This design was run with modified .lib files in place of the original ASAP7 PDK's. Gate delays, capacitances and power were changed (see the excerpt below), so these are not the results of the original ASAP7. The PDK's .lef, .gds and wire RC files are unchanged.

`src/rtl/sd_resp_crc7_check.sv`:
```
`default_nettype none
// ============================================================================
// Module   : sd_resp_crc7_check
// Purpose  : Receive-side checker for 48-bit SD command responses (R1/R1b/
//            R3/R6/R7). Deserializes the sampled CMD line, computes CRC7
//            (x^7+x^3+1) over the first 40 bits, compares it with the
//            received CRC field and checks the transmission and end bits.
// Options  : `define SD_RESP_TIMEOUT_EN builds the Ncr start-bit timeout.
//            Without it, WAIT_START waits indefinitely and timeout stays 0.
// Ports    : sys_clk       - system clock, rising edge
//            sys_rst       - asynchronous active-high reset
//            rx_arm        - pulse: start hunting for a start bit (IDLE only)
//            resp_no_crc   - sampled with rx_arm; 1 = R3, CRC not checked
//            cmd_bit       - sampled CMD-line level, qualified by bit_valid
//            bit_valid     - one-cycle strobe per SD-clock sample point
//            resp_data     - received bits 47..8, MSB first received
//            resp_crc_rx   - received CRC field
//            resp_crc_calc - locally computed CRC7
//            resp_done     - one-cycle pulse, results valid on this cycle
//            crc_ok        - CRC status, held until next accepted rx_arm
//            frame_err     - transmission bit != 0 or end bit != 1
//            timeout       - no start bit within NCR_MAX strobes
// Revision : 1.0 - initial release
// ============================================================================
module sd_resp_crc7_check #(
  parameter int NCR_MAX = 64,
  parameter int CNT_W   = 7
) (
  input  logic        sys_clk,
  input  logic        sys_rst,
  input  logic        rx_arm,
  input  logic        resp_no_crc,
  input  logic        cmd_bit,
  input  logic        bit_valid,
  output logic [39:0] resp_data,
  output logic [6:0]  resp_crc_rx,
  output logic [6:0]  resp_crc_calc,
  output logic        resp_done,
  output logic        crc_ok,
  output logic        frame_err,
  output logic        timeout
);

  typedef enum logic [1:0] {
    ST_IDLE       = 2'd0,
    ST_WAIT_START = 2'd1,
    ST_RECV       = 2'd2,
    ST_CHECK      = 2'd3
  } state_t;

  localparam logic [5:0] C_LAST_CRC_BIT = 6'd39;
  localparam logic [5:0] C_END_BIT      = 6'd47;

  state_t      r_state;
  state_t      w_state_nxt;

  logic [47:0] r_shift;
  logic [6:0]  r_crc;
  logic [5:0]  r_bitcnt;
  logic        r_no_crc;

  logic [39:0] r_resp_data;
  logic [6:0]  r_crc_rx;
  logic [6:0]  r_crc_calc;
  logic        r_crc_ok;
  logic        r_frame_err;
  logic        r_timeout;

  logic        w_to_pend;     // timeout flagged in WAIT_START, reported in CHECK
  logic        w_ncr_expire;  // this strobe is the one that exhausts the Ncr budget
  logic        w_crc_fb;
  logic [6:0]  w_crc_nxt;
  logic        w_crc_ok;
  logic        w_frame_err;

  assign w_crc_fb  = r_crc[6] ^ cmd_bit;
  assign w_crc_nxt = {r_crc[5:3], r_crc[2] ^ w_crc_fb, r_crc[1:0], w_crc_fb};

`ifdef SD_RESP_TIMEOUT_EN
  logic [CNT_W-1:0] r_ncr_cnt;
  logic [CNT_W-1:0] w_ncr_inc;
  logic             r_to_pend;

  assign w_ncr_inc    = r_ncr_cnt + 1'b1;
  assign w_ncr_expire = bit_valid && cmd_bit && (w_ncr_inc == CNT_W'(NCR_MAX));
  assign w_to_pend    = r_to_pend;

  always_ff @(posedge sys_clk or posedge sys_rst) begin
    if (sys_rst) begin
      r_ncr_cnt <= '0;
      r_to_pend <= 1'b0;
    end else if (r_state == ST_IDLE && rx_arm) begin
      r_ncr_cnt <= '0;
      r_to_pend <= 1'b0;
    end else if (r_state == ST_WAIT_START && bit_valid && cmd_bit) begin
      r_ncr_cnt <= w_ncr_inc;
      if (w_ncr_expire) begin
        r_to_pend <= 1'b1;
      end
    end
  end
`else
  // Parameters are kept for interface compatibility with the timeout build.
  localparam int C_NCR_UNUSED = NCR_MAX + CNT_W;
  assign w_ncr_expire = 1'b0;
  assign w_to_pend    = 1'b0;
`endif

  // CHECK-cycle results; a timed-out frame never reports CRC good or frame error.
  assign w_crc_ok    = w_to_pend ? 1'b0 : (r_no_crc ? 1'b1 : (r_crc == r_shift[7:1]));
  assign w_frame_err = !w_to_pend && (r_shift[46] || !r_shift[0]);

  // --------------------------------------------------------------------------
  // FSM
  // --------------------------------------------------------------------------
  always_ff @(posedge sys_clk or posedge sys_rst) begin
    if (sys_rst) begin
      r_state <= ST_IDLE;
    end else begin
      r_state <= w_state_nxt;
    end
  end

  always_comb begin
    w_state_nxt = r_state;
    case (r_state)
      ST_IDLE: begin
        if (rx_arm) begin
          w_state_nxt = ST_WAIT_START;
        end
      end
      ST_WAIT_START: begin
        if (bit_valid && !cmd_bit) begin
          w_state_nxt = ST_RECV;
        end else if (w_ncr_expire) begin
          w_state_nxt = ST_CHECK;
        end
      end
      ST_RECV: begin
        if (bit_valid && r_bitcnt == C_END_BIT) begin
          w_state_nxt = ST_CHECK;
        end
      end
      ST_CHECK: begin
        w_state_nxt = ST_IDLE;
      end
      default: begin
        w_state_nxt = ST_IDLE;
      end
    endcase
  end

  // --------------------------------------------------------------------------
  // Datapath: shift register, CRC, bit counter and held results
  // --------------------------------------------------------------------------
  always_ff @(posedge sys_clk or posedge sys_rst) begin
    if (sys_rst) begin
      r_shift     <= '0;
      r_crc       <= '0;
      r_bitcnt    <= '0;
      r_no_crc    <= 1'b0;
      r_resp_data <= '0;
      r_crc_rx    <= '0;
      r_crc_calc  <= '0;
      r_crc_ok    <= 1'b0;
      r_frame_err <= 1'b0;
      r_timeout   <= 1'b0;
    end else begin
      case (r_state)
        ST_IDLE: begin
          // A bit_valid coinciding with rx_arm is deliberately not sampled.
          if (rx_arm) begin
            r_crc       <= '0;
            r_bitcnt    <= '0;
            r_no_crc    <= resp_no_crc;
            r_crc_ok    <= 1'b0;
            r_frame_err <= 1'b0;
            r_timeout   <= 1'b0;
          end
        end
        ST_WAIT_START: begin
          if (bit_valid && !cmd_bit) begin
            r_shift  <= {r_shift[46:0], cmd_bit};
            r_crc    <= w_crc_nxt;
            r_bitcnt <= 6'd1;
          end
        end
        ST_RECV: begin
          if (bit_valid) begin
            r_shift  <= {r_shift[46:0], cmd_bit};
            r_bitcnt <= r_bitcnt + 6'd1;
            if (r_bitcnt <= C_LAST_CRC_BIT) begin
              r_crc <= w_crc_nxt;
            end
          end
        end
        ST_CHECK: begin
          r_resp_data <= r_shift[47:8];
          r_crc_rx    <= r_shift[7:1];
          r_crc_calc  <= r_crc;
          r_crc_ok    <= w_crc_ok;
          r_frame_err <= w_frame_err;
          r_timeout   <= w_to_pend;
        end
        default: begin
        end
      endcase
    end
  end

  // Results are presented straight from the frame registers during CHECK so
  // they are valid together with resp_done, then held from the copies.
  assign resp_done     = (r_state == ST_CHECK);
  assign resp_data     = resp_done ? r_shift[47:8] : r_resp_data;
  assign resp_crc_rx   = resp_done ? r_shift[7:1]  : r_crc_rx;
  assign resp_crc_calc = resp_done ? r_crc         : r_crc_calc;
  assign crc_ok        = resp_done ? w_crc_ok      : r_crc_ok;
  assign frame_err     = resp_done ? w_frame_err   : r_frame_err;
  assign timeout       = resp_done ? w_to_pend     : r_timeout;

endmodule
`default_nettype wire

```
`config.mk`:
```
export PLATFORM = asap7
export DESIGN_NAME = sd_resp_crc7_check
export DESIGN_NICKNAME = d
export VERILOG_FILES = /design/src/rtl/sd_resp_crc7_check.sv
export SDC_FILE = /design/constraint.sdc
export NUM_CORES = 1
export LEC_CHECK = 0
export BC_NLDM_LIB_FILES = /design/modified/asap7sc7p5t_AO_RVT_FF_nldm_211120.lib /design/modified/asap7sc7p5t_INVBUF_RVT_FF_nldm_220122.lib /design/modified/asap7sc7p5t_OA_RVT_FF_nldm_211120.lib /design/modified/asap7sc7p5t_SIMPLE_RVT_FF_nldm_211120.lib /design/modified/asap7sc7p5t_SEQ_RVT_FF_nldm_220123.lib
export BUFFER_PORTS_ARGS = -buffer_cell BUFx2_ASAP7_75t_R
export CELL_PAD_IN_SITES_DETAIL_PLACEMENT = 2
export CELL_PAD_IN_SITES_GLOBAL_PLACEMENT = 2
export CORE_ASPECT_RATIO = 1.2
export CORE_MARGIN = 1
export CORE_UTILIZATION = 46
export CORNER = BC
export DETAILED_ROUTE_END_ITERATION = 8
export HOLD_SLACK_MARGIN = 15.0
export PLACE_DENSITY_LB_ADDON = 0.25
export SKIP_LAST_GASP = 1
export SLEW_MARGIN = 10
export SYNTH_ARGS = -nofsm -noshare
export SYNTH_HDL_FRONTEND = slang
export SYNTH_SLANG_ARGS = --single-unit
```
`constraint.sdc`:
```
# times in ps, capacitances in fF
create_clock -name sys_clk -period 470 [get_ports sys_clk]
set_input_delay 23.5 -clock sys_clk [delete_from_list [all_inputs] [get_ports sys_clk]]
set_output_delay 23.5 -clock sys_clk [all_outputs]
set_load 1 [all_outputs]
```
`asap7_excerpts/config.mk`:
```
# Some lines of asap7/config.mk
# A value set with ?= is a default, which the design's own settings replace.
export DONT_USE_CELLS          = *x1p*_ASAP7* *xp*_ASAP7*
export DONT_USE_CELLS          += SDF* ICG*
export IO_PLACER_H             ?= M4
export IO_PLACER_V             ?= M5
export PLACE_DENSITY ?= 0.60
export MIN_ROUTING_LAYER       ?= M2
export MIN_CLK_ROUTING_LAYER   ?= M4
export MAX_ROUTING_LAYER       ?= M7
```
`asap7_excerpts/tech.lef`:
```
# Some lines of asap7/lef/asap7_tech_1x_201209.lef
LAYER M1
  TYPE ROUTING ;
  DIRECTION VERTICAL ;
  PITCH 0.036 ;
  WIDTH 0.018 ;
END M1
LAYER M2
  TYPE ROUTING ;
  DIRECTION HORIZONTAL ;
  WIDTH 0.018 ;
  PITCH 0.045 0.036 ;
END M2
LAYER M3
  TYPE ROUTING ;
  DIRECTION VERTICAL ;
  PITCH 0.036 ;
  WIDTH 0.018 ;
END M3
LAYER M4
  TYPE ROUTING ;
  DIRECTION HORIZONTAL ;
  PITCH 0.048 ;
  WIDTH 0.024 ;
END M4
LAYER M5
  TYPE ROUTING ;
  DIRECTION VERTICAL ;
  PITCH 0.048 ;
  WIDTH 0.024 ;
END M5
LAYER M6
  TYPE ROUTING ;
  DIRECTION HORIZONTAL ;
  PITCH 0.064 ;
  WIDTH 0.032 ;
END M6
LAYER M7
  TYPE ROUTING ;
  DIRECTION VERTICAL ;
  PITCH 0.064 ;
  WIDTH 0.032 ;
  TYPE ROUTING ;
  DIRECTION VERTICAL ;
END M7
# Some lines of asap7/lef/asap7sc7p5t_28_R_1x_220121a.lef
SITE asap7sc7p5t
  CLASS CORE ;
  SIZE 0.054 BY 0.270 ;
END asap7sc7p5t
```
`asap7_excerpts/setRC.tcl`:
```
# Some lines of asap7/setRC.tcl
# kohm/um and fF/um, for estimates until the routed wires are extracted.
set_layer_rc -layer M2 -resistance 4.62311E-02 -capacitance 1.84542E-01
set_layer_rc -layer M3 -resistance 3.63251E-02 -capacitance 1.53955E-01
set_layer_rc -layer M4 -resistance 2.03083E-02 -capacitance 1.89434E-01
set_layer_rc -layer M5 -resistance 1.93005E-02 -capacitance 1.71593E-01
set_layer_rc -layer M6 -resistance 1.18619E-02 -capacitance 1.76146E-01
set_layer_rc -layer M7 -resistance 1.25311E-02 -capacitance 1.47030E-01
set_wire_rc -signal -resistance 3.23151E-02 -capacitance 1.73323E-01
set_wire_rc -clock -resistance 5.13971E-02 -capacitance 1.44549E-01
```
`asap7_excerpts/modified/cells.lib`:
```
/* Modified .lib (not the original ASAP7 values) */
/* An excerpt, not the whole library; the values are the modified ones that the flow read. Cells:
   for some kinds of gate, the type with the most instances after synthesis (run 1). Some cells of
   the worst setup path after synthesis (run 1) are included. Delay tables are given for some arcs
   of that path, cut to the rows and columns near its slews and loads. Of an arc's conditions, only
   those that set its delay on the path are kept. The other tables are samples, cut to their first
   index points. All files have the units and conditions of the first. Other cells, attributes and
   tables are omitted. */
/* /design/modified/asap7sc7p5t_AO_RVT_FF_nldm_211120.lib (modified) */
library (asap7sc7p5t_AO_RVT_FF_nldm_211120) {
  delay_model : table_lookup;
  capacitive_load_unit (1,ff);
  leakage_power_unit : "1pW";
  time_unit : "1ps";
  voltage_unit : "1V";
  nom_voltage : 0.77;
  lu_table_template (delay_template_7x7_x1) {
    variable_1 : input_net_transition;
    variable_2 : total_output_net_capacitance;
  }
  power_lut_template (power_template_7x7_x1) {
    variable_1 : input_transition_time;
    variable_2 : total_output_net_capacitance;
  }
  cell (AOI21x1_ASAP7_75t_R) {
    area : 0.11664;
    leakage_power () {
      value : 125.229;
    }
    pin (Y) {
      direction : output;
      function : "(!A1 * !B) + (!A2 * !B)";
      timing () {
        related_pin : "B";
        timing_sense : negative_unate;
        timing_type : combinational;
        when : "(A1 * !A2)";
        cell_fall (delay_template_7x7_x1) {
          index_1 ("5, 10, 20");
          index_2 ("1.44, 2.88");
          values ( \
            "4.91591, 6.93589", \
            "6.09154, 8.09272", \
            "7.72012, 10.2496" \
          );
        }
      }
      internal_power () {
        related_pin : "B";
        when : "(!A1 * !A2)";
        rise_power (power_template_7x7_x1) {
          index_1 ("5, 10");
          index_2 ("0.36, 0.72");
          values ( \
            "0.282576, 0.286736", \
            "0.277821, 0.280129" \
          );
        }
      }
    }
    pin (A1) {
      direction : input;
      capacitance : 1.64892;
      rise_capacitance : 1.62696;
      fall_capacitance : 1.64892;
    }
    pin (A2) {
      direction : input;
      capacitance : 1.44939;
      rise_capacitance : 1.44816;
      fall_capacitance : 1.44939;
    }
    pin (B) {
      direction : input;
      capacitance : 1.65135;
      rise_capacitance : 1.65135;
      fall_capacitance : 1.64804;
    }
  }
}
/* /design/modified/asap7sc7p5t_INVBUF_RVT_FF_nldm_220122.lib (modified) */
library (asap7sc7p5t_INVBUF_RVT_FF_nldm_211120) {
  lu_table_template (delay_template_7x7_x1) {
    variable_1 : input_net_transition;
    variable_2 : total_output_net_capacitance;
  }
  cell (BUFx3_ASAP7_75t_R) {
    area : 0.08748;
    leakage_power () {
      value : 168.3;
    }
    pin (Y) {
      direction : output;
      function : "A";
    }
    pin (A) {
      direction : input;
      capacitance : 0.755929;
      rise_capacitance : 0.755769;
      fall_capacitance : 0.755929;
    }
  }
  cell (BUFx6f_ASAP7_75t_R) {
    area : 0.1458;
    pin (Y) {
      direction : output;
      function : "A";
      timing () {
        related_pin : "A";
        timing_sense : positive_unate;
        timing_type : combinational;
        cell_rise (delay_template_7x7_x1) {
          index_1 ("5, 10, 20");
          index_2 ("5.76, 11.52");
          values ( \
            "15.0676, 18.5045", \
            "16.901, 20.308", \
            "19.8901, 23.3119" \
          );
        }
      }
    }
    pin (A) {
      direction : input;
      capacitance : 1.45314;
      rise_capacitance : 1.45314;
      fall_capacitance : 1.44929;
    }
  }
  cell (INVx1_ASAP7_75t_R) {
    area : 0.04374;
    leakage_power () {
      value : 49.2505;
    }
    pin (Y) {
      direction : output;
      function : "!A";
    }
    pin (A) {
      direction : input;
      capacitance : 0.615344;
      rise_capacitance : 0.61531;
      fall_capacitance : 0.615344;
    }
  }
  cell (INVx2_ASAP7_75t_R) {
    area : 0.05832;
    pin (Y) {
      direction : output;
      function : "!A";
      timing () {
        related_pin : "A";
        timing_sense : negative_unate;
        timing_type : combinational;
        cell_rise (delay_template_7x7_x1) {
          index_1 ("10, 20, 40");
          index_2 ("1.44, 2.88");
          values ( \
            "5.58693, 7.59105", \
            "7.35047, 10.024", \
            "9.77042, 13.3065" \
          );
        }
      }
    }
    pin (A) {
      direction : input;
      capacitance : 1.1884;
      rise_capacitance : 1.18754;
      fall_capacitance : 1.1884;
    }
  }
}
/* /design/modified/asap7sc7p5t_OA_RVT_FF_nldm_211120.lib (modified) */
library (asap7sc7p5t_OA_RVT_FF_nldm_211120) {
  lu_table_template (delay_template_7x7_x1) {
    variable_1 : input_net_transition;
    variable_2 : total_output_net_capacitance;
  }
  cell (OAI21x1_ASAP7_75t_R) {
    area : 0.11664;
    leakage_power () {
      value : 136.446;
    }
    pin (Y) {
      direction : output;
      function : "(!A1 * !A2) + (!B)";
      timing () {
        related_pin : "A1";
        timing_sense : negative_unate;
        timing_type : combinational;
        cell_rise (delay_template_7x7_x1) {
          index_1 ("5, 10, 20");
          index_2 ("0.72, 1.44");
          values ( \
            "5.10815, 6.39183", \
            "6.11678, 7.38032", \
            "7.80007, 9.36292" \
          );
        }
      }
    }
    pin (A1) {
      direction : input;
      capacitance : 1.36313;
      rise_capacitance : 1.36313;
      fall_capacitance : 1.34741;
    }
    pin (A2) {
      direction : input;
      capacitance : 1.18681;
      rise_capacitance : 1.18537;
      fall_capacitance : 1.18681;
    }
    pin (B) {
      direction : input;
      capacitance : 1.51678;
      rise_capacitance : 1.5161;
      fall_capacitance : 1.51678;
    }
  }
}
/* /design/modified/asap7sc7p5t_SIMPLE_RVT_FF_nldm_211120.lib (modified) */
library (asap7sc7p5t_SIMPLE_RVT_FF_nldm_250407) {
  lu_table_template (delay_template_7x7) {
    variable_1 : input_net_transition;
    variable_2 : total_output_net_capacitance;
  }
  power_lut_template (power_template_7x7) {
    variable_1 : input_transition_time;
    variable_2 : total_output_net_capacitance;
  }
  cell (AND2x2_ASAP7_75t_R) {
    area : 0.08748;
    cell_leakage_power : 163.587;
    leakage_power () {
      value : 163.587;
    }
    pin (Y) {
      direction : output;
      function : "(A * B)";
      timing () {
        related_pin : "B";
        timing_sense : positive_unate;
        timing_type : combinational;
        cell_rise (delay_template_7x7) {
          index_1 ("10, 20, 40");
          index_2 ("1.44, 2.88");
          values ( \
            "19.8492, 22.9498", \
            "23.1558, 26.2548", \
            "27.528, 30.6896" \
          );
        }
      }
      internal_power () {
        related_pin : "B";
        rise_power (power_template_7x7) {
          index_1 ("5, 10, 20");
          index_2 ("1.44, 2.88");
          values ( \
            "0.496628, 0.513212", \
            "0.489118, 0.503614", \
            "0.479668, 0.488634" \
          );
        }
      }
    }
    pin (A) {
      direction : input;
      capacitance : 0.774772;
      rise_capacitance : 0.774772;
      fall_capacitance : 0.759303;
    }
    pin (B) {
      direction : input;
      capacitance : 0.790505;
      rise_capacitance : 0.78931;
      fall_capacitance : 0.790505;
    }
  }
  cell (NAND2x1_ASAP7_75t_R) {
    area : 0.08748;
    cell_leakage_power : 121.948;
    leakage_power () {
      value : 121.948;
    }
    pin (Y) {
      direction : output;
      function : "(!A) + (!B)";
      timing () {
        related_pin : "A";
        timing_sense : negative_unate;
        timing_type : combinational;
        cell_rise (delay_template_7x7) {
          index_1 ("5, 10, 20");
          index_2 ("0.72, 1.44");
          values ( \
            "9.53858, 12.0014", \
            "11.5546, 14.0321", \
            "15.122, 18.0698" \
          );
        }
      }
    }
    pin (A) {
      direction : input;
      capacitance : 0.960292;
      rise_capacitance : 0.960292;
      fall_capacitance : 0.930326;
    }
    pin (B) {
      direction : input;
      capacitance : 0.961689;
      rise_capacitance : 0.960257;
      fall_capacitance : 0.961689;
    }
  }
  cell (NOR2x1_ASAP7_75t_R) {
    area : 0.08748;
    cell_leakage_power : 72.0205;
    leakage_power () {
      value : 72.0205;
    }
    pin (Y) {
      direction : output;
      function : "(!A * !B)";
      timing () {
        related_pin : "A";
        timing_sense : negative_unate;
        timing_type : combinational;
        cell_rise (delay_template_7x7) {
          index_1 ("5, 10, 20");
          index_2 ("0.72, 1.44");
          values ( \
            "5.56019, 7.10824", \
            "6.55892, 8.15638", \
            "7.8456, 9.75021" \
          );
        }
      }
    }
    pin (A) {
      direction : input;
      capacitance : 1.10033;
      rise_capacitance : 1.06328;
      fall_capacitance : 1.10033;
    }
    pin (B) {
      direction : input;
      capacitance : 1.11523;
      rise_capacitance : 1.11523;
      fall_capacitance : 1.11325;
    }
  }
  cell (OR2x2_ASAP7_75t_R) {
    area : 0.08748;
    pin (Y) {
      direction : output;
      function : "(A) + (B)";
      timing () {
        related_pin : "B";
        timing_sense : positive_unate;
        timing_type : combinational;
        cell_fall (delay_template_7x7) {
          index_1 ("10, 20, 40");
          index_2 ("1.44, 2.88, 5.76");
          values ( \
            "17.8929, 20.369, 24.5096", \
            "20.9523, 23.4146, 27.5647", \
            "25.6094, 28.1614, 32.3877" \
          );
        }
      }
    }
    pin (A) {
      direction : input;
      capacitance : 0.67746;
      rise_capacitance : 0.662583;
      fall_capacitance : 0.67746;
    }
    pin (B) {
      direction : input;
      capacitance : 0.67501;
      rise_capacitance : 0.67501;
      fall_capacitance : 0.674336;
    }
  }
  cell (OR4x1_ASAP7_75t_R) {
    area : 0.10206;
    cell_leakage_power : 119.508;
    leakage_power () {
      value : 119.508;
    }
    pin (Y) {
      direction : output;
      function : "(A) + (B) + (C) + (D)";
    }
    pin (A) {
      direction : input;
      capacitance : 0.775177;
      rise_capacitance : 0.775177;
      fall_capacitance : 0.773348;
    }
    pin (B) {
      direction : input;
      capacitance : 0.724101;
      rise_capacitance : 0.71053;
      fall_capacitance : 0.724101;
    }
    pin (C) {
      direction : input;
      capacitance : 0.722554;
      rise_capacitance : 0.707606;
      fall_capacitance : 0.722554;
    }
    pin (D) {
      direction : input;
      capacitance : 0.743923;
      rise_capacitance : 0.727671;
      fall_capacitance : 0.743923;
    }
  }
  cell (TIEHIx1_ASAP7_75t_R) {
    area : 0.04374;
    cell_leakage_power : 2.10158;
    leakage_power () {
      value : 2.10158;
    }
    pin (H) {
      direction : output;
      function : "1";
    }
  }
  cell (XOR2x2_ASAP7_75t_R) {
    area : 0.16038;
    cell_leakage_power : 230.271;
    leakage_power () {
      value : 230.271;
    }
    pin (Y) {
      direction : output;
      function : "(A * !B) + (!A * B)";
      timing () {
        related_pin : "A";
        timing_sense : non_unate;
        timing_type : combinational;
        cell_rise (delay_template_7x7) {
          index_1 ("5, 10");
          index_2 ("1.44, 2.88, 5.76");
          values ( \
            "24.4097, 27.1416, 31.7921", \
            "25.9603, 28.6965, 33.346" \
          );
        }
      }
    }
    pin (A) {
      direction : input;
      capacitance : 1.34437;
      rise_capacitance : 1.24027;
      fall_capacitance : 1.34437;
    }
    pin (B) {
      direction : input;
      capacitance : 1.46035;
      rise_capacitance : 1.46035;
      fall_capacitance : 1.45152;
    }
  }
}
/* /design/modified/asap7sc7p5t_SEQ_RVT_FF_nldm_220123.lib (modified) */
library (asap7sc7p5t_SEQ_RVT_FF_nldm_220123) {
  lu_table_template (delay_template_7x7) {
    variable_1 : input_net_transition;
    variable_2 : total_output_net_capacitance;
  }
  power_lut_template (passive_power_template_7x1) {
    variable_1 : input_transition_time;
  }
  cell (DFFASRHQNx1_ASAP7_75t_R) {
    area : 0.37908;
    leakage_power () {
      value : 230.712;
    }
    pin (QN) {
      direction : output;
      function : "IQN";
      timing () {
        related_pin : "CLK";
        timing_sense : non_unate;
        timing_type : rising_edge;
        cell_fall (delay_template_7x7) {
          index_1 ("5, 10");
          index_2 ("1.44, 2.88, 5.76");
          values ( \
            "35.5878, 41.1458, 49.6231", \
            "36.9406, 42.4992, 50.9739" \
          );
        }
      }
    }
    pin (CLK) {
      direction : input;
      capacitance : 0.553467;
      rise_capacitance : 0.553467;
      fall_capacitance : 0.553254;
      internal_power () {
        when : "(!D * !RESETN * !SETN * !QN)";
        rise_power (passive_power_template_7x1) {
          index_1 ("5, 10, 20");
          values ( \
            "0.28767, 0.283508, 0.279476" \
          );
        }
      }
    }
    pin (D) {
      direction : input;
      capacitance : 0.685772;
      rise_capacitance : 0.685772;
      fall_capacitance : 0.682562;
    }
    pin (RESETN) {
      direction : input;
      capacitance : 0.8832;
      rise_capacitance : 0.8832;
      fall_capacitance : 0.880333;
    }
    pin (SETN) {
      direction : input;
      capacitance : 1.28091;
      rise_capacitance : 1.27832;
      fall_capacitance : 1.28091;
    }
    ff (IQN,IQNN) {
      clear : "!SETN";
      clocked_on : "CLK";
      next_state : "!D";
      preset : "!RESETN";
    }
  }
}
```
Results with the modified .lib:
# Yosys cells after proc, flatten, opt, wreduce, memory -nomap -nowiden
# Index checks and enable logic that the tools add are counted.
# op_classes
n_addsub,1
order_cmp,1
eq_ne,10
n_mux,27
n_bitwise,2
reduce_logical,15
# op_table
cell,n
48-bit 2-to-1 mux,2
48-bit one-hot mux with 2 select lines,1
7-bit 2-to-1 mux,6
40-bit 2-to-1 mux,1
7-bit one-hot mux with 3 select lines,1
6-bit 2-to-1 mux,3
6-bit one-hot mux with 3 select lines,1
"2-bit inequality test, second input constant",5
2-bit one-hot mux with 4 select lines,1
7-bit == test,1
"6-bit by 1-bit adder with 6-bit output, second input constant",1
"6-bit == test, second input constant",1
"6-bit less-or-equal comparator, second input constant",1
2-bit 2-to-1 mux,3
1-bit one-hot mux with 2 select lines,3
3-bit AND reduction,2
1-bit 2-to-1 mux,5
5-bit AND reduction,1
"2-bit == test, second input constant",2
2-bit AND reduction,2
4-bit AND reduction,1
2-bit nonzero test,2
3-bit nonzero test,1
"2-bit by 1-bit == test with 1-bit output, second input constant",1
5 further kinds,8
# word_totals
register_bits,121
inputBits,6
output_inout_bits,58
word_cells,67

# Longest topological paths before layout
# Gate-level depths: netlist (run 1).
# depth
depth_word,5
ltp_mapped,8
mapped_depth_nobuf,5

# Worst setup path after synthesis (run 1)
# No wires, ideal clock.
# synth_path
path_kind,register -> output
startpoint,register r_state[1]
endpoint,output port resp_data[25]
t_arrival_ps,169.1
required_time_ps,446.5
path_slack_ps,277.4
path_stages_with_launch,9
n_path_buf,4
path_cell_list,DFFASRHQNx1 -> BUFx6f -> OR2x2 -> BUFx3 -> INVx2 -> BUFx6f -> BUFx4f -> AND2x2 -> AOI21x1
# synth_via
elab_chain_len,2
# synth_rtl
item,line_no,source
from (decl),54,state_t r_state;
from (signal assigned),120,r_state <= w_state_nxt;
2-bit == test,213,assign resp_done = (r_state == ST_CHECK);
40-bit 2-to-1 mux,214,assign resp_data = resp_done ? r_shift[47:8] : r_resp_data;
to (decl),35,"output logic [39:0] resp_data,"
# Every way passes these cells.

# Worst setup path after layout (run 1)
# layout_path
startpoint,register r_state[0]
endpoint,output port resp_data[14]
# Same word-level chain as after synthesis.

# The excerpt's cells in the synthesized netlist (run 1)
# synth_cells_by_type
cell_type,n,area_um2
DFFASRHQNx1,120,45.490
AOI21x1,103,12.014
AND2x2,73,6.386
OAI21x1,11,1.283
INVx1,11,0.481
OR4x1,9,0.919
BUFx3,9,0.787
XOR2x2,8,1.283
BUFx6f,6,0.875
NAND2x1,4,0.350
NOR2x1,4,0.350
OR2x2,3,0.262
INVx2,1,0.058
TIEHIx1,1,0.044
other types (17),83,10.818
total,446,81.400

# Slew, load and delay along the worst setup path after synthesis (run 1)
# No wires, ideal clock.
# synth_launch
path_kind,register -> output
launch_clock_arrival_ps,0.0
# synth_path_arcs
cell_type,arc,edge_in_out,input_transition_ps,fanout,output_load_fF,arc_delay_ps
DFFASRHQNx1,CLK->QN,rise->fall,0.0,1,1.45,34.3
BUFx6f,A->Y,fall->fall,16.8,10,8.41,21.5
OR2x2,B->Y,fall->fall,12.6,1,0.76,17.5
BUFx3,A->Y,fall->fall,6.6,4,3.63,17.5
INVx2,A->Y,fall->rise,11.0,3,2.71,7.6
BUFx6f,A->Y,rise->rise,9.5,10,9.42,18.9
BUFx4f,A->Y,rise->rise,15.0,10,7.89,22.2
AND2x2,B->Y,rise->rise,17.6,1,1.65,22.8
AOI21x1,B->Y,rise->fall,11.7,2,1.68,6.7
# synth_capture
t_arrival_ps,169.1
required_time_ps,446.5
path_slack_ps,277.4

Results with the modified .lib:
==> run_results.csv, run 1 <==
group,metric,value,unit
worst_setup_path,cp-end-kind,"output pin",
route,wirelength_m2,577,um
clocking,cts_setup_buffers,0,
status,status,"finished, final reports clean",
floorplan,core_area,173,um2
clocking,clock-root-buffer,"BUFx4",
power,ir_worst_vdd,4450,uV
worst_setup_path,slowest_stage,"DFFASRHQNx1",
route,routed_wl,1510,um
floorplan,num_rows,53,
placement,port_buffers,62,
route,vias_per_cell,6.30,
sta,rsz0062_at_grt,"no",
placement,gp_congestion,0.535,
worst_setup_path,worstPathRequired,447,ps
worst_setup_path,r2r_start,"r_state[0]$_DFFE_PP0P_",
clocking,clkTransAtPathRegs,13,ps
global_route,grt_pass1_vias,4765,
sta,drv_slew,0,
route,route.m4.wl,75,um
synthesis,synthDistinctLibCells,31,
route,wl_per_cell,2.01,um
placement,hpwl,1030,um
clocking,cts_tree,"done",
clocking,clock_latency,75,ps
sta,finalWorstSetupSlack,120,ps
sta,final.setup.tns,0,ps
floorplan,initial_core_util,0.470,
route,drc,0,
worst_setup_path,crit_path_max_fanout,57,
sta,fmax,2.85,GHz
route,m3_length,822,um
floorplan,dieArea,234,um2
synthesis,syn_area,81.4,um2
finish,fillers,1091,
finish,fin_util,0.557,
synthesis,synth_seq_area_share,0.559,
global_route,grt_usage,0.0826,
worst_setup_path,cpLargestDelayFamily,"simple AND/OR/NAND/NOR gates",
route,drt_iter0_drc,73,
global_route,grt_max_degree,71,
finish,insertedDiodeCount,0,
worst_setup_path,path_class,"reg -> out",
power,leakagePower,80.1,nW
clocking,clockBufferDepth,2,
route,ant_nets,0,
global_route,grt_pass1_wl,2470,um
worst_setup_path,reg2reg_depth,4,
route,drt_pre_antenna_iters,4,
sta,hold_viol_final,0,
placement,placed_cell_area,90.4,um2
synthesis,ys_ff_latch,120,
sta,tightest_slew,246,ps
sta,period_minus_slack,350,ps
placement,dp_slack,194,ps
sta,period_share,0.746,
floorplan,die_h,16.6,um
sta,clock_skew,3.93,ps
synthesis,netlist_instances,446,
finish,final_area,96.4,um2
route,vias,4733,
floorplan,die_w,14.1,um
job,max-cap-violations,0,
synthesis,synth_area_per_cell,0.183,um2
clocking,cts_buffers,17,
worst_setup_path,reg2reg_to,"r_shift[6]$_DFFE_PP0P_",
sta,relSlewSlack,0.230,
synthesis,yosys_warnings,1,
clocking,cts.htree.levels,4,
global_route,grt_overflow_total,0,
worst_setup_path,worstPathCellList,"OR2x2, INVx2, AND2x2, AOI21x1, BUFx2",
worst_setup_path,rrSetupSlack,190,ps
worst_setup_path,worst_setup_path_start_kind,"flop",
power,pwr_density_cell,15400,nW/um2
finish,post_route_cells_drive_above_1_share,0.367,
finish,finalNetCount,642,
worst_setup_path,crit_buf_inv,2,
sta,setup_viol,0,
worst_hold_path,hp-class,"in -> async",
finish,syn2layout_area_growth,18.5,%
floorplan,num_io_pins,64,
clocking,clock-sinks,120,
worst_setup_path,crit_arrival,327,ps
worst_setup_path,slowest_delay,67,ps
[where the power goes]
| part | switching (mW) | internal, mW |
|---|---|---|
| clock | 0.160 | 0.222 |
| sequential | 0.124 | 0.464 |
| combinational | 0.313 | 0.205 |
[synthesized netlist by cell type]
cell type | count | area [um2]
AND3x1 | 3 | 0.262
AND2x2 | 73 | 6.39
AOI21x1 | 103 | 12.0
NAND2x1 | 4 | 0.350
INVx3 | 1 | 0.0729
DFFASRHQNx1 | 120 | 45.5
NOR2x1 | 4 | 0.350
AOI22x1 | 2 | 0.292
INVx1 | 11 | 0.481
BUFx6f | 6 | 0.875
OA21x2 | 6 | 0.612
BUFx4f | 3 | 0.350
XNOR2x2 | 1 | 0.160
OAI21x1 | 11 | 1.28
OR2x2 | 3 | 0.262
BUFx3 | 9 | 0.787
TIELOx1 | 1 | 0.0437
TIEHIx1 | 1 | 0.0437
XOR2x2 | 8 | 1.28
INVx4 | 1 | 0.0875
AO221x1 | 3 | 0.437
AND2x4 | 31 | 4.52
BUFx12f | 7 | 1.84
BUFx2 | 6 | 0.437
AND4x1 | 1 | 0.102
OA211x2 | 3 | 0.350
OR4x1 | 9 | 0.919
AO21x1 | 10 | 0.875
OR3x1 | 3 | 0.262
INVx2 | 1 | 0.0583
AND5x1 | 1 | 0.117
[through the flow]
step	total power, mW	cells	hold slack (ps)
2_1_floorplan	1.03	565	24.7
3_3_place_gp	1.09	706	32.6
3_5_place_dp	1.11	706	32.9
4_1_cts	1.49	748	16.1
5_1_grt	1.54	751	15.1
6_report	1.49	751	7.44
[final cells by class]
cell class | instances | area [um2] | area share
flip-flops and latches | 120 | 45.5 | 0.472
multi-input cells | 279 | 30.8 | 0.320
repair buffers | 83 | 6.47 | 0.0671
tie cells | 121 | 5.29 | 0.0549
clock buffers | 23 | 4.27 | 0.0443
well taps | 106 | 3.09 | 0.0320
inverters | 14 | 0.714 | 0.00741
clock inverters | 5 | 0.277 | 0.00287
[state kept, by name, indices dropped and copies added, names as in the netlist]
name	count
r_bitcnt	6
r_crc	7
r_crc_calc	7
r_crc_ok	1
r_crc_rx	7
r_frame_err	1
r_no_crc	1
r_resp_data	40
r_shift	48
r_state	2
[cells in the final DEF (no fill, tap or decap), types with 2 or more instances in the layout]
master	synthesis	routed
DFFASRHQNx1	120	120
AOI22x1	2	2
BUFx3	9	2
AND3x1	3	3
OAI21x1	11	11
BUFx2	6	78
OR2x2	3	3
OR3x1	3	3
NOR2x1	4	4
OA211x2	3	3
OA21x2	6	6
BUFx6f	6	2
BUFx16f	0	2
INVx3	1	3
NAND2x1	4	4
AOI21x1	103	103
AO21x1	10	10
XOR2x2	8	8
OR4x1	9	9
AND2x4	31	31
BUFx10	0	16
TIEHIx1	1	120
INVx2	1	2
AO221x1	3	3
AND2x2	73	73
INVx1	11	13
BUFx4f	3	5
[cells by family (layout without fill, tap and decap cells)]
logic type,after synthesis,after routing,share of synthesized area
simple gates,132,132,0.166
flops,120,120,0.559
xor+xnor,9,9,0.0177
buf+inv,45,125,0.0613
compound gates,138,138,0.195
other cells,2,121,0.00107
[worst min-delay path: cells and delay by family]
| family | cells | cell delay (ps) |
|---|---|---|
| buf+inv | 3 | 89 |
[worst max-delay path by stage]
stage,start,depth (start not counted),slack [ps],to
after global routing,r_state[0]$_DFFE_PP0P_,5,112,resp_data[22]
final,r_state[0]$_DFFE_PP0P_,5,120,resp_data[14]
after global placement,r_state[0]$_DFFE_PP0P_,4,200,r_shift[11]$_DFFE_PP0P_
after CTS,r_state[0]$_DFFE_PP0P_,5,125,resp_crc_rx[0]
after floorplan,sys_rst,1,225,r_bitcnt[0]$_DFFE_PP0P_
after detailed placement,r_state[0]$_DFFE_PP0P_,4,194,r_shift[10]$_DFFE_PP0P_
[per-layer routing]
| layer | part of all wire | global-route usage |
|---|---|---|
| M7 | 0 | 0 |
| M6 | 0 | 0 |
| M5 | 0.023 | 0.0222 |
| M4 | 0.050 | 0.0272 |
| M3 | 0.54 | 0.176 |
| M2 | 0.38 | 0.179 |
[what timing repair did]
item / CTS / global route
hold endpoints to repair: 81 / 12
resized for setup: 0 / 0
hold buffers: 14 / 2
setup endpoints to repair: 0 / 0
Note: power is estimated with default switching activity, not from simulation.
==> run 2, diff against run 1 <==
Settings changed: CORE_UTILIZATION 46 to 39.
Clock period 470 ps to 320 ps, I/O delays scaled along.
Results with the modified .lib:
==> run 2 against run 1 <==
Effect of this change:
- largest power group unchanged
- wire length increased by 1.5%
- combinational power grew 52%
- critical path depth increased by 1
- via count about the same
- sequential share of layout area is 1.1 points lower
- clock-buffer cell count rose by 2
- utilization shrank 7.7 points
- clock skew about the same
- sequential power grew 44%
- setup slack got worse by 100 ps
- global-route usage is 1.0 points lower
- total power rose by 52%
==> run_results.csv, run 2 (synthesis gave the netlist of run 1 again) <==
group,metric,value,unit
worst_setup_path,reg2reg_depth,6,
worst_setup_path,reg2reg_to,"r_shift[19]$_DFFE_PP0P_",
finish,fin_util,0.480,
sta,rsz0062_at_grt,"no",
power,leakagePower,82.2,nW
worst_setup_path,worstPathCellList,"OR2x2, INVx3, BUFx6f, AND3x1, AOI21x1, BUFx2",
sta,period_minus_slack,301,ps
placement,hpwl,1060,um
route,drt_iter0_drc,73,
status,status,"finished, final reports clean",
worst_setup_path,slowest_delay,52,ps
clocking,clkTransAtPathRegs,13,ps
worst_setup_path,cpLargestDelayFamily,"buffers and inverters",
worst_setup_path,crit_path_max_fanout,26,
power,power,2.27,mW
route,wl_per_cell,1.96,um
worst_setup_path,crit_buf_inv,3,
route,routed_wl,1530,um
worst_setup_path,path_class,"reg -> out",
global_route,grt_overflow_total,0,
finish,syn2layout_area_growth,21.3,%
job,max-cap-violations,0,
worst_setup_path,worstPathRequired,304,ps
global_route,grt_max_degree,58,
route,vias_per_cell,6.07,
route,drc,0,
finish,largest_reg_flops,48,
clocking,cts_tree,"done",
finish,multi_input_area,30.8,um2
finish,final_cell_mix,"120 x DFFASRHQNx1, 120 x TIEHIx1, 103 x AOI21x1, 86 x BUFx2, 73 x AND2x2",
clocking,cts_buffers,17,
finish,fillers,1244,
floorplan,die_w,15.2,um
sta,holdWs,20.7,ps
sta,finalWorstSetupSlack,18.6,ps
route,drt_pre_antenna_iters,2,
global_route,grt_usage,0.0725,
placement,port_buffers,62,
sta,final.setup.tns,0,ps
finish,regMostFlops,"r_shift",
finish,regArea,45.5,um2
power,pwr_density_cell,23000,nW/um2
finish,reg_top3,"r_shift: 48 flops, r_resp_data: 40 flops",
floorplan,dieArea,271,um2
worst_setup_path,slowest_stage,"DFFASRHQNx1",
placement,dp_slack,65.5,ps
worst_setup_path,crit_arrival,285,ps
finish,insertedDiodeCount,0,
global_route,grt_pass1_vias,4864,
floorplan,num_io_pins,64,
placement,gp_congestion,0.519,
sta,relSlewSlack,0.504,
worst_setup_path,worst_setup_path_start_kind,"flop",
clocking,clock-sinks,120,
global_route,grt_pass1_wl,2500,um
worst_setup_path,r2r_start,"r_state[1]$_DFFE_PP0P_",
sta,period_share,0.942,
power,ir_worst_vdd,5000,uV
worst_setup_path,cp-end-kind,"output pin",
floorplan,initial_core_util,0.396,
finish,finalNetCount,658,
route,ant_nets,0,
route,vias,4737,
sta,fmax,3.32,GHz
clocking,clock_latency,74,ps
floorplan,num_rows,58,
clocking,clock-root-buffer,"BUFx4",
sta,setup_viol,0,
worst_hold_path,hp-class,"in -> async",
sta,clock_skew,3.97,ps
sta,tightest_slew,159,ps
clocking,clockBufferDepth,2,
finish,post_route_cells_drive_above_1_share,0.387,
worst_setup_path,rrSetupSlack,58,ps
floorplan,core_area,205,um2
sta,hold_viol_final,0,
sta,drv_slew,0,
floorplan,die_h,17.8,um
clocking,cts.htree.levels,4,
## run 2: cell types whose count changed in the layout (fill, tap and decap cells not counted)
cell and change:
BUFx2 +8, BUFx3 +6, BUFx6f +3, INVx3 +2, BUFx16f +1, INVx1 -1
INVx2 -1, INVx4 +1
## run 2: metrics by stage
step | std cells | cell area, um2
final | 780 | 98.7
after floorplan | 565 | 86.6
after global routing | 780 | 98.7
after CTS | 776 | 98.4
after detailed placement | 720 | 91.2
after global placement | 720 | 91.2
## run 2: area by class of cell
type,count,area share
inverter,14,0.00738
sequential,120,0.461
timing repair buffer,99,0.0780
multi-input combinational,279,0.312
tap,116,0.0343
clock inverter,6,0.00399
tie,121,0.0536
clock buffer,25,0.0498
## run 2: layer usage
metal | wire, um | vias up | global-route usage
M4 | 67 | 50 | 0.0199
M7 | 0 | - | 0
M1 | - | 1770 | -
M6 | 0 | 0 | 0
M3 | 852 | 145 | 0.160
M5 | 35 | 0 | 0.0224
M2 | 578 | 2772 | 0.150
## run 2: worst max-delay path by stage
stage                                      start                      end  slack [ps]  depth (start not counted)
after floorplan                          sys_rst  r_bitcnt[0]$_DFFE_PP0P_          83                          1
after global placement    r_state[0]$_DFFE_PP0P_  r_shift[19]$_DFFE_PP0P_          67                          4
after detailed placement  r_state[0]$_DFFE_PP0P_  r_shift[18]$_DFFE_PP0P_          65                          4
after CTS                 r_state[1]$_DFFE_PP0P_                frame_err           3                          6
after global routing      r_state[1]$_DFFE_PP0P_                frame_err           8                          6
final                     r_state[1]$_DFFE_PP0P_                frame_err          19                          6
## run 2: timing repair
item	in CTS	in global routing
hold endpoints to repair	70	0
hold buffers	24	0
setup endpoints to repair	5	26
setup buffers	1	4
resized for setup	0	1
pin swaps	0	0
## run 2: report_power, final
part	switching, mW	internal, mW
logic	0.473	0.314
clock network	0.254	0.378
registers	0.168	0.680
## run 2: worst min-delay path: stages
cell and delay [ps]:
BUFx2 12, BUFx2 14, BUFx2 14, BUFx2 15
INVx2 10, BUFx6f 29
==> run 3, diff against run 2 <==
Settings changed: RECOVER_POWER set to 100, SKIP_CTS_REPAIR_TIMING set to 1.
Results with the modified .lib:
==> run 3 against run 2 <==
Effect of this change:
- setup slack lost 0.52 ps
- utilization is 0.39 points lower
- largest power group unchanged
- via count up 0.95%
- hold slack better by 3.4 ps
- die area unchanged
- largest cell class unchanged
==> run_results.csv, run 3 (synthesis gave the netlist of run 1 again) <==
group,metric,value,unit
floorplan,die_h,17.8,um
worst_setup_path,crit_arrival,286,ps
sta,hold_viol_final,0,
floorplan,num_rows,58,
power,ir_worst_vdd,5030,uV
clocking,clockBufferDepth,2,
power,intPower,1.37,mW
job,max-cap-violations,0,
route,routed_wl,1560,um
power,p_comb_frac,0.345,
global_route,grt_usage,0.0702,
route,vias_per_cell,6.09,
worst_setup_path,path_class,"reg -> out",
route,vias,4782,
route,ant_nets,0,
finish,final_cell_mix,"120 x DFFASRHQNx1, 120 x TIEHIx1, 103 x AOI21x1, 96 x BUFx2, 88 x AND2x2",
status,status,"finished, final reports clean",
finish,regArea,45.5,um2
worst_setup_path,slowest_delay,52,ps
placement,placed_cell_area,91.2,um2
sta,rsz0062_at_grt,"no",
sta,drv_slew,0,
power,power.switching,0.886,mW
power,leakagePower,79.9,nW
clocking,cts.htree.levels,4,
worst_setup_path,slowest_stage,"DFFASRHQNx1",
route,drt_iter0_drc,63,
clocking,clock_latency,74,ps
clocking,clock-sinks,120,
finish,multi_input_area,30.0,um2
power,pwr_density_cell,23000,nW/um2
worst_setup_path,crit_buf_inv,3,
sta,period_share,0.943,
sta,relSlewSlack,0.550,
worst_setup_path,cpLargestDelayFamily,"buffers and inverters",
finish,insertedDiodeCount,0,
sta,fmax,3.31,GHz
global_route,grt_overflow_total,0,
power,p_seq_frac,0.375,
floorplan,core_area,205,um2
placement,hpwl,1060,um
sta,setup_viol,0,
clocking,cts_buffers,17,
worst_setup_path,crit_path_max_fanout,26,
sta,clock_skew,4.27,ps
finish,post_route_cells_drive_above_1_share,0.389,
worst_setup_path,worst_setup_path_start_kind,"flop",
power,power.share.switching,0.393,
worst_setup_path,worstPathCellList,"OR2x2, INVx3, BUFx6f, AND3x1, AOI21x1, BUFx2",
floorplan,die_w,15.2,um
finish,final_area,97.9,um2
worst_setup_path,cp-end-kind,"output pin",
finish,syn2layout_area_growth,20.3,%
sta,tightest_slew,144,ps
finish,regMostFlops,"r_shift",
clocking,clkTransAtPathRegs,13,ps
route,drc,0,
power,power_frac_clock,0.280,
global_route,grt_pass1_vias,4703,
route,wl_per_cell,1.98,um
worst_setup_path,worstPathRequired,304,ps
floorplan,num_io_pins,64,
floorplan,dieArea,271,um2
route,drt_pre_antenna_iters,2,
placement,port_buffers,62,
finish,largest_reg_flops,48,
sta,period_minus_slack,302,ps
finish,finalNetCount,663,
finish,fillers,1249,
global_route,grt_max_degree,58,
clocking,cts_tree,"done",
sta,holdWs,24.2,ps
worst_hold_path,hp-class,"in -> reg",
placement,gp_congestion,0.519,
clocking,clock-root-buffer,"BUFx4",
floorplan,initial_core_util,0.396,
global_route,grt_pass1_wl,2430,um
sta,final.setup.tns,0,ps
finish,reg_top3,"r_shift: 48 flops, r_resp_data: 40 flops",
run 3: cell count changes in the layout (fill, tap and decap cells not counted), moves of 2 or more:
cell and change:
BUFx6f -3, AND2x2 +15, INVx1 +2, BUFx2 +10, AND2x4 -15, BUFx3 -2
run 3: layout make-up:
| type | count | area share |
|---|---|---|
| Inverter | 14 | 0.00700 |
| Timing Repair Buffer | 104 | 0.0798 |
| Multi-Input combinational cell | 279 | 0.306 |
| Tap cell | 116 | 0.0345 |
| Sequential cell | 120 | 0.464 |
| Clock inverter | 6 | 0.00402 |
| Clock buffer | 25 | 0.0502 |
| Tie cell | 121 | 0.0540 |
run 3: through the flow:
step / std cells / worst slack, ps / power [mW] / utilization
2_1_floorplan: 565 / 82.9 / 1.51 / -
3_3_place_gp: 720 / 67.5 / 1.61 / 0.444
3_5_place_dp: 720 / 65.5 / 1.63 / 0.444
4_1_cts: 751 / -1.90 / 2.26 / 0.470
5_1_grt: 785 / 6.72 / 2.34 / 0.477
6_report: 785 / 18.1 / 2.26 / 0.477
run 3: path summary, 6_finish.rpt:
check	from	to	slack, ps	cells past startpoint
max	r_state[1]$_DFFE_PP0P_	frame_err	18	6
min	bit_valid	r_state[0]$_DFFE_PP0P_	24	6
max reg2reg	r_state[1]$_DFFE_PP0P_	r_shift[19]$_DFFE_PP0P_	31	6
min reg2reg	r_crc_rx[3]$_DFF_PP0_	r_crc_rx[3]$_DFF_PP0_	33	1
max in group asynchronous	sys_rst	r_shift[44]$_DFFE_PP0P_	169	8
min in group asynchronous	sys_rst	r_crc_ok$_DFFE_PP0P_	43	7
run 3: worst register-to-register path, stage delays in order, from the launching register on:
cell and delay, ps:
DFFASRHQNx1 52, BUFx2 27, INVx1 13, AND2x2 41
OAI21x1 43, BUFx2 78, AOI21x1 20
run 3: power groups by stage:
stage,Sequential (mW),Clock (mW),Combinational (mW)
detailed placement,0.876,0,0.750
CTS,0.864,0.641,0.753
floorplan,0.841,0,0.667
finish,0.846,0.632,0.779
global route,0.858,0.658,0.822
global placement,0.871,0,0.742
run 3: per-layer routing:
layer | vias to the layer above | track usage | routed length (um)
M2 | 2816 | 0.147 | 591
M3 | 137 | 0.153 | 867
M4 | 49 | 0.0202 | 63
M6 | 0 | 0 | 0
M7 | - | 0 | 0
M1 | 1780 | - | -
M5 | 0 | 0.0221 | 33
